File: src/rtl/cpu16_pkg.sv
// Shared constants and types for the 16-bit single-cycle datapath.
// Decode, the ALU/SLLI result mux and the writeback register file all import this package.
package cpu16_pkg;

  localparam int DATA_W    = 16;
  localparam int ADDR_W    = 2;
  localparam int REG_COUNT = 4;
  localparam int RETIRE_W  = 16;

  localparam logic [ADDR_W-1:0]   R0_IDX    = '0;
  localparam logic [DATA_W-1:0]   RESET_VAL = 16'h0000;
  localparam logic [RETIRE_W-1:0] RETIRE_RESET = '0;

  typedef struct packed {
    logic zero;
    logic neg;
  } flags_t;

  localparam flags_t FLAGS_RESET = '{zero: 1'b0, neg: 1'b0};

  // A write lands in the array only when it targets a real register.
  function automatic logic is_array_write(input logic reg_write,
                                          input logic [ADDR_W-1:0] write_reg);
    return reg_write && (write_reg != R0_IDX);
  endfunction

endpackage

File: src/rtl/regfile_read_port.sv
// One operand read port: combinational array read with write-through bypass.
// R0 always reads as zero, and the port outputs zero while reset is held.
module regfile_read_port
  import cpu16_pkg::*;
#(
  parameter int P_DATA_W    = DATA_W,
  parameter int P_ADDR_W    = ADDR_W,
  parameter int P_REG_COUNT = REG_COUNT
) (
  input  logic                  reset_n,
  input  logic                  reg_write,
  input  logic [P_ADDR_W-1:0]   write_reg,
  input  logic [P_DATA_W-1:0]   write_data,
  input  logic [P_ADDR_W-1:0]   read_reg,
  input  logic [P_DATA_W-1:0]   regs [P_REG_COUNT],
  output logic [P_DATA_W-1:0]   read_data
);

  logic bypass_hit;

  always_comb begin
    bypass_hit = reg_write && (write_reg != '0) && (write_reg == read_reg);
  end

  // Bypass is gated by reset so a write attempted during reset never leaks out.
  always_comb begin
    read_data = '0;
    if (!reset_n) begin
      read_data = '0;
    end else if (bypass_hit) begin
      read_data = write_data;
    end else if (read_reg == '0) begin
      read_data = '0;
    end else begin
      read_data = regs[read_reg];
    end
  end

endmodule

File: src/rtl/regfile_wb.sv
// Writeback-stage register file: four 16-bit registers (R0 hardwired zero),
// two bypassed read ports, Zero/Negative result flags and a retired-write counter.
module regfile_wb
  import cpu16_pkg::*;
#(
  parameter int DATA_W    = cpu16_pkg::DATA_W,
  parameter int ADDR_W    = cpu16_pkg::ADDR_W,
  parameter int REG_COUNT = cpu16_pkg::REG_COUNT
) (
  input  logic                Clock,
  input  logic                Reset,
  input  logic                RegWrite,
  input  logic [ADDR_W-1:0]   WriteReg,
  input  logic [DATA_W-1:0]   WriteData,
  input  logic                FlagUpdate,
  input  logic [ADDR_W-1:0]   ReadReg1,
  input  logic [ADDR_W-1:0]   ReadReg2,
  output logic [DATA_W-1:0]   ReadData1,
  output logic [DATA_W-1:0]   ReadData2,
  output logic                ZeroFlag,
  output logic                NegFlag,
  output logic [15:0]         RetireCount
);

  logic [DATA_W-1:0] regs_q [REG_COUNT];
  logic [DATA_W-1:0] regs_d [REG_COUNT];
  flags_t            flags_q;
  flags_t            flags_d;
  logic [15:0]       retire_cnt_q;
  logic [15:0]       retire_cnt_d;

  always_comb begin
    for (int i = 0; i < REG_COUNT; i++) begin
      regs_d[i] = regs_q[i];
    end
    if (RegWrite && (WriteReg != '0)) begin
      regs_d[WriteReg] = WriteData;
    end
    regs_d[0] = '0;
  end

  always_comb begin
    flags_d = flags_q;
    if (FlagUpdate) begin
      flags_d.zero = (WriteData == '0);
      flags_d.neg  = WriteData[DATA_W-1];
    end
  end

  // Counts every RegWrite cycle, R0 included; wraps silently.
  always_comb begin
    retire_cnt_d = retire_cnt_q;
    if (RegWrite) begin
      retire_cnt_d = retire_cnt_q + 16'd1;
    end
  end

  always_ff @(posedge Clock) begin
    if (!Reset) begin
      for (int i = 0; i < REG_COUNT; i++) begin
        regs_q[i] <= '0;
      end
      flags_q      <= FLAGS_RESET;
      retire_cnt_q <= RETIRE_RESET;
    end else begin
      for (int i = 0; i < REG_COUNT; i++) begin
        regs_q[i] <= regs_d[i];
      end
      flags_q      <= flags_d;
      retire_cnt_q <= retire_cnt_d;
    end
  end

  regfile_read_port #(
    .P_DATA_W    (DATA_W),
    .P_ADDR_W    (ADDR_W),
    .P_REG_COUNT (REG_COUNT)
  ) u_read_port1 (
    .reset_n    (Reset),
    .reg_write  (RegWrite),
    .write_reg  (WriteReg),
    .write_data (WriteData),
    .read_reg   (ReadReg1),
    .regs       (regs_q),
    .read_data  (ReadData1)
  );

  regfile_read_port #(
    .P_DATA_W    (DATA_W),
    .P_ADDR_W    (ADDR_W),
    .P_REG_COUNT (REG_COUNT)
  ) u_read_port2 (
    .reset_n    (Reset),
    .reg_write  (RegWrite),
    .write_reg  (WriteReg),
    .write_data (WriteData),
    .read_reg   (ReadReg2),
    .regs       (regs_q),
    .read_data  (ReadData2)
  );

  assign ZeroFlag    = flags_q.zero;
  assign NegFlag     = flags_q.neg;
  assign RetireCount = retire_cnt_q;

endmodule
File: config.mk
export PLATFORM = ihp-sg13g2
export DESIGN_NAME = regfile_wb
export DESIGN_NICKNAME = d
export VERILOG_FILES = /design/src/rtl/cpu16_pkg.sv /design/src/rtl/regfile_read_port.sv /design/src/rtl/regfile_wb.sv
export SDC_FILE = /design/constraint.sdc
export NUM_CORES = 1
export LEC_CHECK = 0
export BUFFER_PORTS_ARGS = -buffer_cell sg13g2_buf_4
export CAP_MARGIN = 20
export CORE_UTILIZATION = 55
export CTS_CLUSTER_SIZE = 6
export DETAILED_ROUTE_END_ITERATION = 8
export GPL_TIMING_DRIVEN = 0
export PLACE_DENSITY = 0.9
export SETUP_SLACK_MARGIN = 0.02
export SYNTH_ARGS = -nofsm -noshare
export SYNTH_HDL_FRONTEND = slang
export SYNTH_SLANG_ARGS = --single-unit
File: constraint.sdc
create_clock -name Clock -period 4.8 [get_ports Clock]
set_input_delay 1.44 -clock Clock [delete_from_list [all_inputs] [get_ports Clock]]
set_output_delay 1.44 -clock Clock [all_outputs]
set_load 0.05 [all_outputs]
==> impl_metrics.ini, run 1 <==
[status]
outcome = complete, but fails checks
failed_checks = fanout limit

[timing]
rsz0062_at_grt = false
hold_ws_ns = 0.310
slew_headroom_pct = 87.9
clock_skew_ns = 0.00251
final-setup-viol-count = 0
slew_viol_final = 0
fmax_mhz = 230
period_share_pct = 90.4
worst_slack_ns = 0.461
post-route-min-period_ns = 4.34
setup_tns_ns = 0
drv_fanout = 1
final-hold-violation-count = 0
max_slew.worst_pin.slew_ns = 0.304

[clock_tree]
clock_path_buffers = 2
clk_pin_slew_ns = 0.03
hold_buffers = 0
cts_tree = built
htreeDepth = 4
clock-sinks = 66
clock_latency_ns = 0.33
cts_resized = 0
cts_buffers = 17
post-cts-setup-buffers = 0
clockRootBuffer = buf_4

[min_path]
hold_path_class = register to register
min_path_cells = 2
min_from = ZeroFlag
worstHoldEndpoint = ZeroFlag

[placement]
dpl.hpwl_um = 14500
place_area_mm2 = 0.00951
pre_cts_ws_ns = 0.456
gp_congestion = 0.499
port_buffers = 68

[drt]
via_per_inst = 6.16
wl_metal4_um = 1520
drt_iter0_drc = 371
wirelength_metal2_um = 9560
dr.pass1.iters = 5
wl_per_cell_um = 28.7
route.detailed.drc = 0
vias = 4006
antenna_left = 0
dr_wl_metal3_um = 7540
wirelength_um = 18600

[cells_and_area]
diodes = 0
nFillCells = 637
final_cell_area_mm2 = 0.00998
areaGrowthSynthToFinish_pct = 27.7
drive_gt1_share_pct = 17.8
fin_nets = 664

[die]
taps = 0
chipWidth_um = 154
core_mm2 = 0.0139
fp.dieH_um = 154
io_pins = 76
row_count = 31
fp.dieArea_mm2 = 0.0238
start_util_pct = 56.3

[yosys]
avgSynthCellArea_um2 = 17.3
syn_inst = 453
synth_common_cells = mux2_1 (97), dfrbpq_1 (66), and2_1 (49), nor2_1 (49), a22oi_1 (32)
yosysTopAreaCell = dfrbpq_1
synth_top_area_share_pct = 41.4
ys_seq_elements = 66
yosysMostFrequentCell = mux2_1
yosysWarnings = 1
synth.distinct_cells = 30
ys_top_cells_by_area = dfrbpq_1 (41%), mux2_1 (23%), and2_1 (5.7%), nor2_1 (4.6%), a22oi_1 (4.4%)
syn_area_mm2 = 0.00782
ys.flop_type = dfrbpq_1
synth-seq-area-share_pct = 41.4

[worst_setup_path]
crit_arrival_ns = 2.90
crit_chain = buf_8 -> nor2b_2 -> buf_8 -> buf_1 -> nand3b_1 -> a21oi_2 -> buf_8 -> buf_16 -> buf_1 -> mux2_1 -> buf_4
rrSetupSlack_ns = 3.60
critPathLaunchType = input pin
worst-path-buf-inv = 7
cp_top_family = buffers and inverters
path_max_fanout = 8
required_ns = 3.36
regToRegEndpoint = RetireCount[15]
critical-path-slowest-cell = buf_1
reg2reg_depth = 6
path_class = input pin to output pin
worst_path_largest_cell_delay_ns = 0.26
rr_startpoint = RetireCount[0]
timing.critical_path.mode_cell = buf_8
crit_path_end_kind = output pin

[global_route]
grt_use_total_pct = 10.9
grt.overflow.total = 0
antenna_found_initial = 0
grt_pass1_wl_um = 29000
grt_max_degree = 17
grt_pass1_vias = 4083

[power_and_ir_drop]
p_leak_uw = 0.314
finalPower_uw = 1360
irDropWorstVdd_mv = 1.91
powerDensity_mw_per_mm2 = 136

[flow_run]
max_cap_violations = 0
==> tightest hold or removal path: stages (launching register included) <==
cell      delay (ns)
dfrbpq_1        0.18
nand2_1         0.04
a21oi_1         0.06
==> final cells by class <==
type / count / area, um^2 / share of cell area (%)
clock inverter: 14 / 76.2 / 0.763
buffer: 42 / 521 / 5.22
clock buffer: 17 / 392 / 3.93
tie: 66 / 479 / 4.80
multi-input combinational: 336 / 4010 / 40.2
sequential: 66 / 3230 / 32.4
timing repair buffer: 101 / 1230 / 12.3
inverter: 8 / 43.5 / 0.436
==> placed cells by master, fill, tap and decap left out, types with 23 or more instances in the layout <==
master / netlist / routed
tiehi: 1 / 66
mux2_1: 97 / 97
buf_8: 8 / 24
buf_1: 16 / 49
and2_1: 49 / 49
a22oi_1: 32 / 32
dfrbpq_1: 66 / 66
nand2_1: 23 / 23
buf_4: 3 / 72
nor2_1: 49 / 49
==> per-layer routing <==
layer	track usage [%]	part of all wire (%)
Metal2	29.2	51
Metal3	15.5	40
Metal4	0.673	8.2
Metal5	0	0.048
==> how the worst max path moves through the flow <==
stage,endpoint,start,depth (start not counted)
final,ReadData2[5],WriteReg[0],11
after CTS,ReadData2[5],WriteReg[0],11
after global routing,ReadData2[5],WriteReg[0],11
after global placement,ReadData2[5],WriteReg[0],9
after detailed placement,ReadData2[5],WriteReg[0],11
after floorplan,ReadData2[10],WriteReg[0],8
==> logic make-up after synthesis <==
family	count (synthesis)	share of synthesized area, %
xor+xnor	17	3.16
compound gates	52	6.83
other cells	1	0.0929
buf+inv	50	7.22
simple gates	170	18.8
mux	97	22.5
flops	66	41.4
==> power by group <==
part | internal (uW) | switching (uW)
Sequential | 763 | 8.64
Combinational | 71.8 | 88.4
Clock | 260 | 167
==> through the flow <==
stage | utilization, % | instances
after detailed placement | 68.5 | 619
after floorplan | - | 518
after global routing | 71.9 | 650
after CTS | 71.9 | 650
final | 71.9 | 650
after global placement | 66.8 | 586
==> flip-flops by register name, summed over array words and instances (netlist names) <==
register,count
regs_q,48
RetireCount,16
NegFlag,1
ZeroFlag,1
No activity file was read; power rests on OpenSTA's default activity.
==> inputs of run 2 (changes only) <==
REMOVE_ABC_BUFFERS = 1   (was not set)
==> run 2 against run 1 <==
- the run still ends with fanout limit unresolved
- sequential share of layout area rose by 0.84 points
- critical path depth down 1
- cell count is 2.0% lower
- critical endpoint is now ReadData1[13]
- non-clock buffer count is 13 lower
- core utilization decreased by 1.8 points
- via count shrank 0.30%
- worst setup slack lost 0.30 ns
- combinational power down 6%
- power down 0.62%
- critical path type unchanged
- sequential power about the same
==> impl_metrics.ini, run 2 (synthesized netlist as in run 1, its figures left out) <==
[timing]
setup_tns_ns = 0
final-setup-viol-count = 0
period_share_pct = 96.7
final-hold-violation-count = 0
slew_headroom_pct = 87.5
rsz0062_at_grt = false
drv_fanout = 1
fmax_mhz = 216
max_slew.worst_pin.slew_ns = 0.313
clock_skew_ns = 0.00319
slew_viol_final = 0
post-route-min-period_ns = 4.64

[power_and_ir_drop]
p_leak_uw = 0.333
power.switching_uw = 262
comb_power_share_pct = 11.2
pwr-share-seq_pct = 57.1
p_clk_share_pct = 31.8
swShare_pct = 19.4
irDropWorstVdd_mv = 2.79
powerDensity_mw_per_mm2 = 139
intPower_uw = 1090

[drt]
via_per_inst = 6.27
wl_per_cell_um = 28.1
route.detailed.drc = 0
dr.pass1.iters = 4
antenna_left = 0
drt_iter0_drc = 434
wirelength_um = 17900
vias = 3994

[cells_and_area]
final_cell_mix = mux2_1 (97), buf_4 (76), dfrbpq_1 (66), tiehi (66), buf_1 (51)
top_register = regs_q
areaGrowthSynthToFinish_pct = 24.5
final_common_cell = mux2_1
fin_nets = 651
largest_register_ffs = 48
finish.utilization_pct = 70.0
diodes = 0
drive_gt1_share_pct = 15.9

[die]
start_util_pct = 56.3
io_pins = 76
core_mm2 = 0.0139
fp.dieArea_mm2 = 0.0238
taps = 0
row_count = 31
fp.dieH_um = 154
chipWidth_um = 154

[flow_run]
max_cap_violations = 0

[global_route]
grt.overflow.total = 0
grt_use_total_pct = 10.5
grt_pass1_wl_um = 27600
antenna_found_initial = 0
grt_max_degree = 17
grt_pass1_vias = 3893

[clock_tree]
clock-sinks = 66
cts_tree = built
hold_buffers = 0
clk_pin_slew_ns = 0.03
cts_resized = 2
clock_path_buffers = 2
clock_latency_ns = 0.34
cts_buffers = 17
post-cts-setup-buffers = 0
htreeDepth = 4
clockRootBuffer = buf_4

[status]
outcome = complete, but fails checks
failed_checks = fanout limit

[worst_setup_path]
critPathLaunchType = input pin
crit_path_start = ReadReg1[1]
rr_startpoint = RetireCount[0]
crit_path_end_kind = output pin
path_class = input pin to output pin
required_ns = 3.36
critical-path-slowest-cell = buf_1
worst-path-buf-inv = 6
path_max_fanout = 8
crit_chain = buf_4 -> buf_1 -> buf_1 -> xnor2_1 -> and3_1 -> o21ai_1 -> buf_2 -> buf_2 -> mux2_1 -> buf_4
crit_arrival_ns = 3.20
worst_path_largest_cell_delay_ns = 0.27
cp_top_family = buffers and inverters

[placement]
port_buffers = 75
dpl.hpwl_um = 13500
gp_congestion = 0.494

[min_path]
min_from = NegFlag
hold_path_class = register to register
-- run 2: worst paths after layout --
check | to | slack, ns | depth (start not counted)
hold / removal | NegFlag | 0.31 | 2
setup reg to reg | RetireCount[9] | 3.57 | 5
hold reg to reg | NegFlag | 0.31 | 2
setup / recovery | ReadData1[13] | 0.16 | 10
-- run 2: through the flow --
stage	worst slack [ns]	power, uW	hold slack [ns]	area [um^2]	instances
detailed placement	0.00205	924	0.309	9260	606
global route	0.0890	1390	0.331	9730	637
CTS	0.0844	1350	0.319	9730	637
global placement	0.106	912	0.293	8860	551
finish	0.161	1350	0.310	9730	637
floorplan	0.727	858	0.288	7770	476
-- run 2: layout make-up --
type,instances,area (um^2)
Clock buffer,17,392
Inverter,8,43.5
Multi-Input combinational cell,336,4010
Sequential cell,66,3230
Tie cell,66,479
Timing Repair Buffer,130,1500
Clock inverter,14,76.2
Fill cell,611,4160
-- run 2: worst reg2reg max path: stages, from the launching register on --
cell and delay (ns):
dfrbpq_1 0.24, nand4_1 0.24, buf_1 0.21, nor4_1 0.22
xnor2_1 0.14, nor2_1 0.05
-- run 2: per-layer routing --
layer | up-vias | wire, um | global-route usage (%)
Metal3 | 222 | 7410 | 14.8
Metal1 | 1918 | - | -
Metal5 | - | 9 | 0
Metal2 | 1850 | 9150 | 28.2
Metal4 | 4 | 1360 | 0.520
-- run 2: power by group through the flow --
stage | registers, uW | clock network, uW | logic (uW)
floorplan | 779 | 0 | 79.0
global placement | 777 | 0 | 135
detailed placement | 778 | 0 | 146
CTS | 770 | 431 | 148
global route | 771 | 460 | 161
finish | 770 | 429 | 151
==> inputs of run 3 (changes only) <==
CORE_UTILIZATION = 56   (was 55)
PLACE_DENSITY = 0.91   (was 0.9)
==> run 3 against run 2 <==
- the flow still finishes with violations (fanout limit)
- clock power is essentially flat
- power is essentially flat
- sequential power is essentially flat
- clock skew grew 0.00071 ns
- hold slack lost 0.0061 ns
- clock-buffer cell count is the same
- critical path type unchanged
- critical endpoint is now ReadData1[3]
==> impl_metrics.ini, run 3 (synthesized netlist as in run 1, its figures left out) <==
[status]
outcome = complete, but fails checks
failed_checks = fanout limit

[placement]
gp_congestion = 0.486
place_area_mm2 = 0.00923
port_buffers = 75
dpl.hpwl_um = 13400

[drt]
drt_iter0_drc = 352
wl_metal4_um = 1240
dr.pass1.iters = 5
via_per_inst = 6.31
antenna_left = 0
route.detailed.drc = 0
wirelength_metal2_um = 9880
wl_per_cell_um = 28.7
vias = 4002
dr_wl_metal3_um = 7070
wirelength_um = 18200

[cells_and_area]
final_common_cell = mux2_1
drive_gt1_share_pct = 15.5
regArea_mm2 = 0.00323
finish.utilization_pct = 72.8
diodes = 0
multi_input_area_mm2 = 0.00401
areaGrowthSynthToFinish_pct = 24.1
fin_nets = 648
final_cell_area_mm2 = 0.00970
nFillCells = 569
largest_register_ffs = 48
final_cell_mix = mux2_1 (97), buf_4 (76), dfrbpq_1 (66), tiehi (66), buf_1 (51)
top_register = regs_q

[die]
fp.dieArea_mm2 = 0.0235
start_util_pct = 58.6
core_mm2 = 0.0133
taps = 0
io_pins = 76
fp.dieH_um = 153
row_count = 30
chipWidth_um = 153

[timing]
final-setup-viol-count = 0
hold_ws_ns = 0.304
period_share_pct = 97.0
drv_fanout = 1
clock_skew_ns = 0.00390
slew_headroom_pct = 87.7
rsz0062_at_grt = false
setup_tns_ns = 0
final-hold-violation-count = 0
fmax_mhz = 215
post-route-min-period_ns = 4.65
max_slew.worst_pin.slew_ns = 0.309
slew_viol_final = 0

[power_and_ir_drop]
swShare_pct = 19.4
p_clk_share_pct = 31.8
pwr-share-seq_pct = 57.1
comb_power_share_pct = 11.1
finalPower_uw = 1350
intPower_uw = 1090
power.switching_uw = 262
powerDensity_mw_per_mm2 = 139
irDropWorstVdd_mv = 1.80
p_leak_uw = 0.300

[worst_setup_path]
regToRegEndpoint = RetireCount[12]
rrSetupSlack_ns = 3.55
required_ns = 3.36
timing.critical_path.mode_cell = buf_1
crit_chain = buf_4 -> buf_1 -> buf_1 -> xnor2_1 -> and3_1 -> o21ai_1 -> buf_1 -> buf_1 -> mux2_1 -> buf_4
crit_path_end_kind = output pin
path_class = input pin to output pin
crit_arrival_ns = 3.21
critical-path-slowest-cell = buf_1
reg2reg_depth = 5
worst_path_largest_cell_delay_ns = 0.30
rr_startpoint = RetireCount[0]
critPathLaunchType = input pin
path_max_fanout = 8

[clock_tree]
clock-sinks = 66
cts_tree = built
htreeDepth = 4
clockRootBuffer = buf_4
clk_pin_slew_ns = 0.03
clock_path_buffers = 2
cts_buffers = 17
clock_latency_ns = 0.34

[global_route]
grt_max_degree = 17
grt_pass1_wl_um = 28000
grt_use_total_pct = 10.6
grt.overflow.total = 0
grt_pass1_vias = 3923
antenna_found_initial = 0

[min_path]
min_path_cells = 2
min_from = NegFlag
worstHoldEndpoint = NegFlag
hold_path_class = register to register

[flow_run]
max_cap_violations = 0
run 3: power by group through the flow:
stage | Sequential, uW | Clock (uW) | Combinational, uW
6_report | 770 | 428 | 150
3_3_place_gp | 777 | 0 | 135
4_1_cts | 770 | 431 | 147
3_5_place_dp | 778 | 0 | 146
2_1_floorplan | 779 | 0 | 79.0
5_1_grt | 771 | 462 | 160
run 3: metrics by stage:
| step | instances | worst slack, ns |
|---|---|---|
| after detailed placement | 603 | 0.175 |
| after floorplan | 476 | 0.727 |
| after global routing | 634 | 0.0430 |
| final | 634 | 0.145 |
| after CTS | 634 | 0.118 |
| after global placement | 551 | 0.146 |
run 3: critical path: cells and delay by family:
kind	cells	cell delay [ns]
AO/OA/AOI/OAI	1	0.17
XOR/XNOR	1	0.12
buffers and inverters	6	1.14
multiplexers	1	0.23
AND/OR/NAND/NOR	1	0.11
run 3: cell type report:
| cell class | instances | share of cell area (%) |
|---|---|---|
| tie | 66 | 4.94 |
| inverter | 8 | 0.449 |
| multi-input combinational | 336 | 41.3 |
| clock buffer | 17 | 4.04 |
| timing repair buffer | 127 | 15.1 |
| clock inverter | 14 | 0.785 |
| sequential | 66 | 33.3 |
run 3: routing by layer:
metal	GRT usage, %	up-vias	part of all wire [%]
Metal5	0	-	0.22
Metal4	0.195	6	6.8
Metal3	14.3	244	39
Metal1	-	1920	-
Metal2	30.0	1832	54
run 3: worst max-delay path by stage:
stage	startpoint	endpoint	slack [ns]
3_3_place_gp	ReadReg1[1]	ReadData1[4]	0.15
4_1_cts	ReadReg2[0]	ReadData2[8]	0.12
6_report	ReadReg1[1]	ReadData1[3]	0.15
2_1_floorplan	ReadReg1[1]	ReadData1[0]	0.73
3_5_place_dp	ReadReg1[1]	ReadData1[3]	0.18
5_1_grt	ReadReg1[1]	ReadData1[3]	0.04
run 3: timing repair:
| item | 4_1_cts | 5_1_grt |
|---|---|---|
| hold buffers | 0 | 0 |
| resized for setup | 0 | 1 |
| setup buffers | 0 | 0 |
| endpoints found under the setup margin | 0 | 8 |
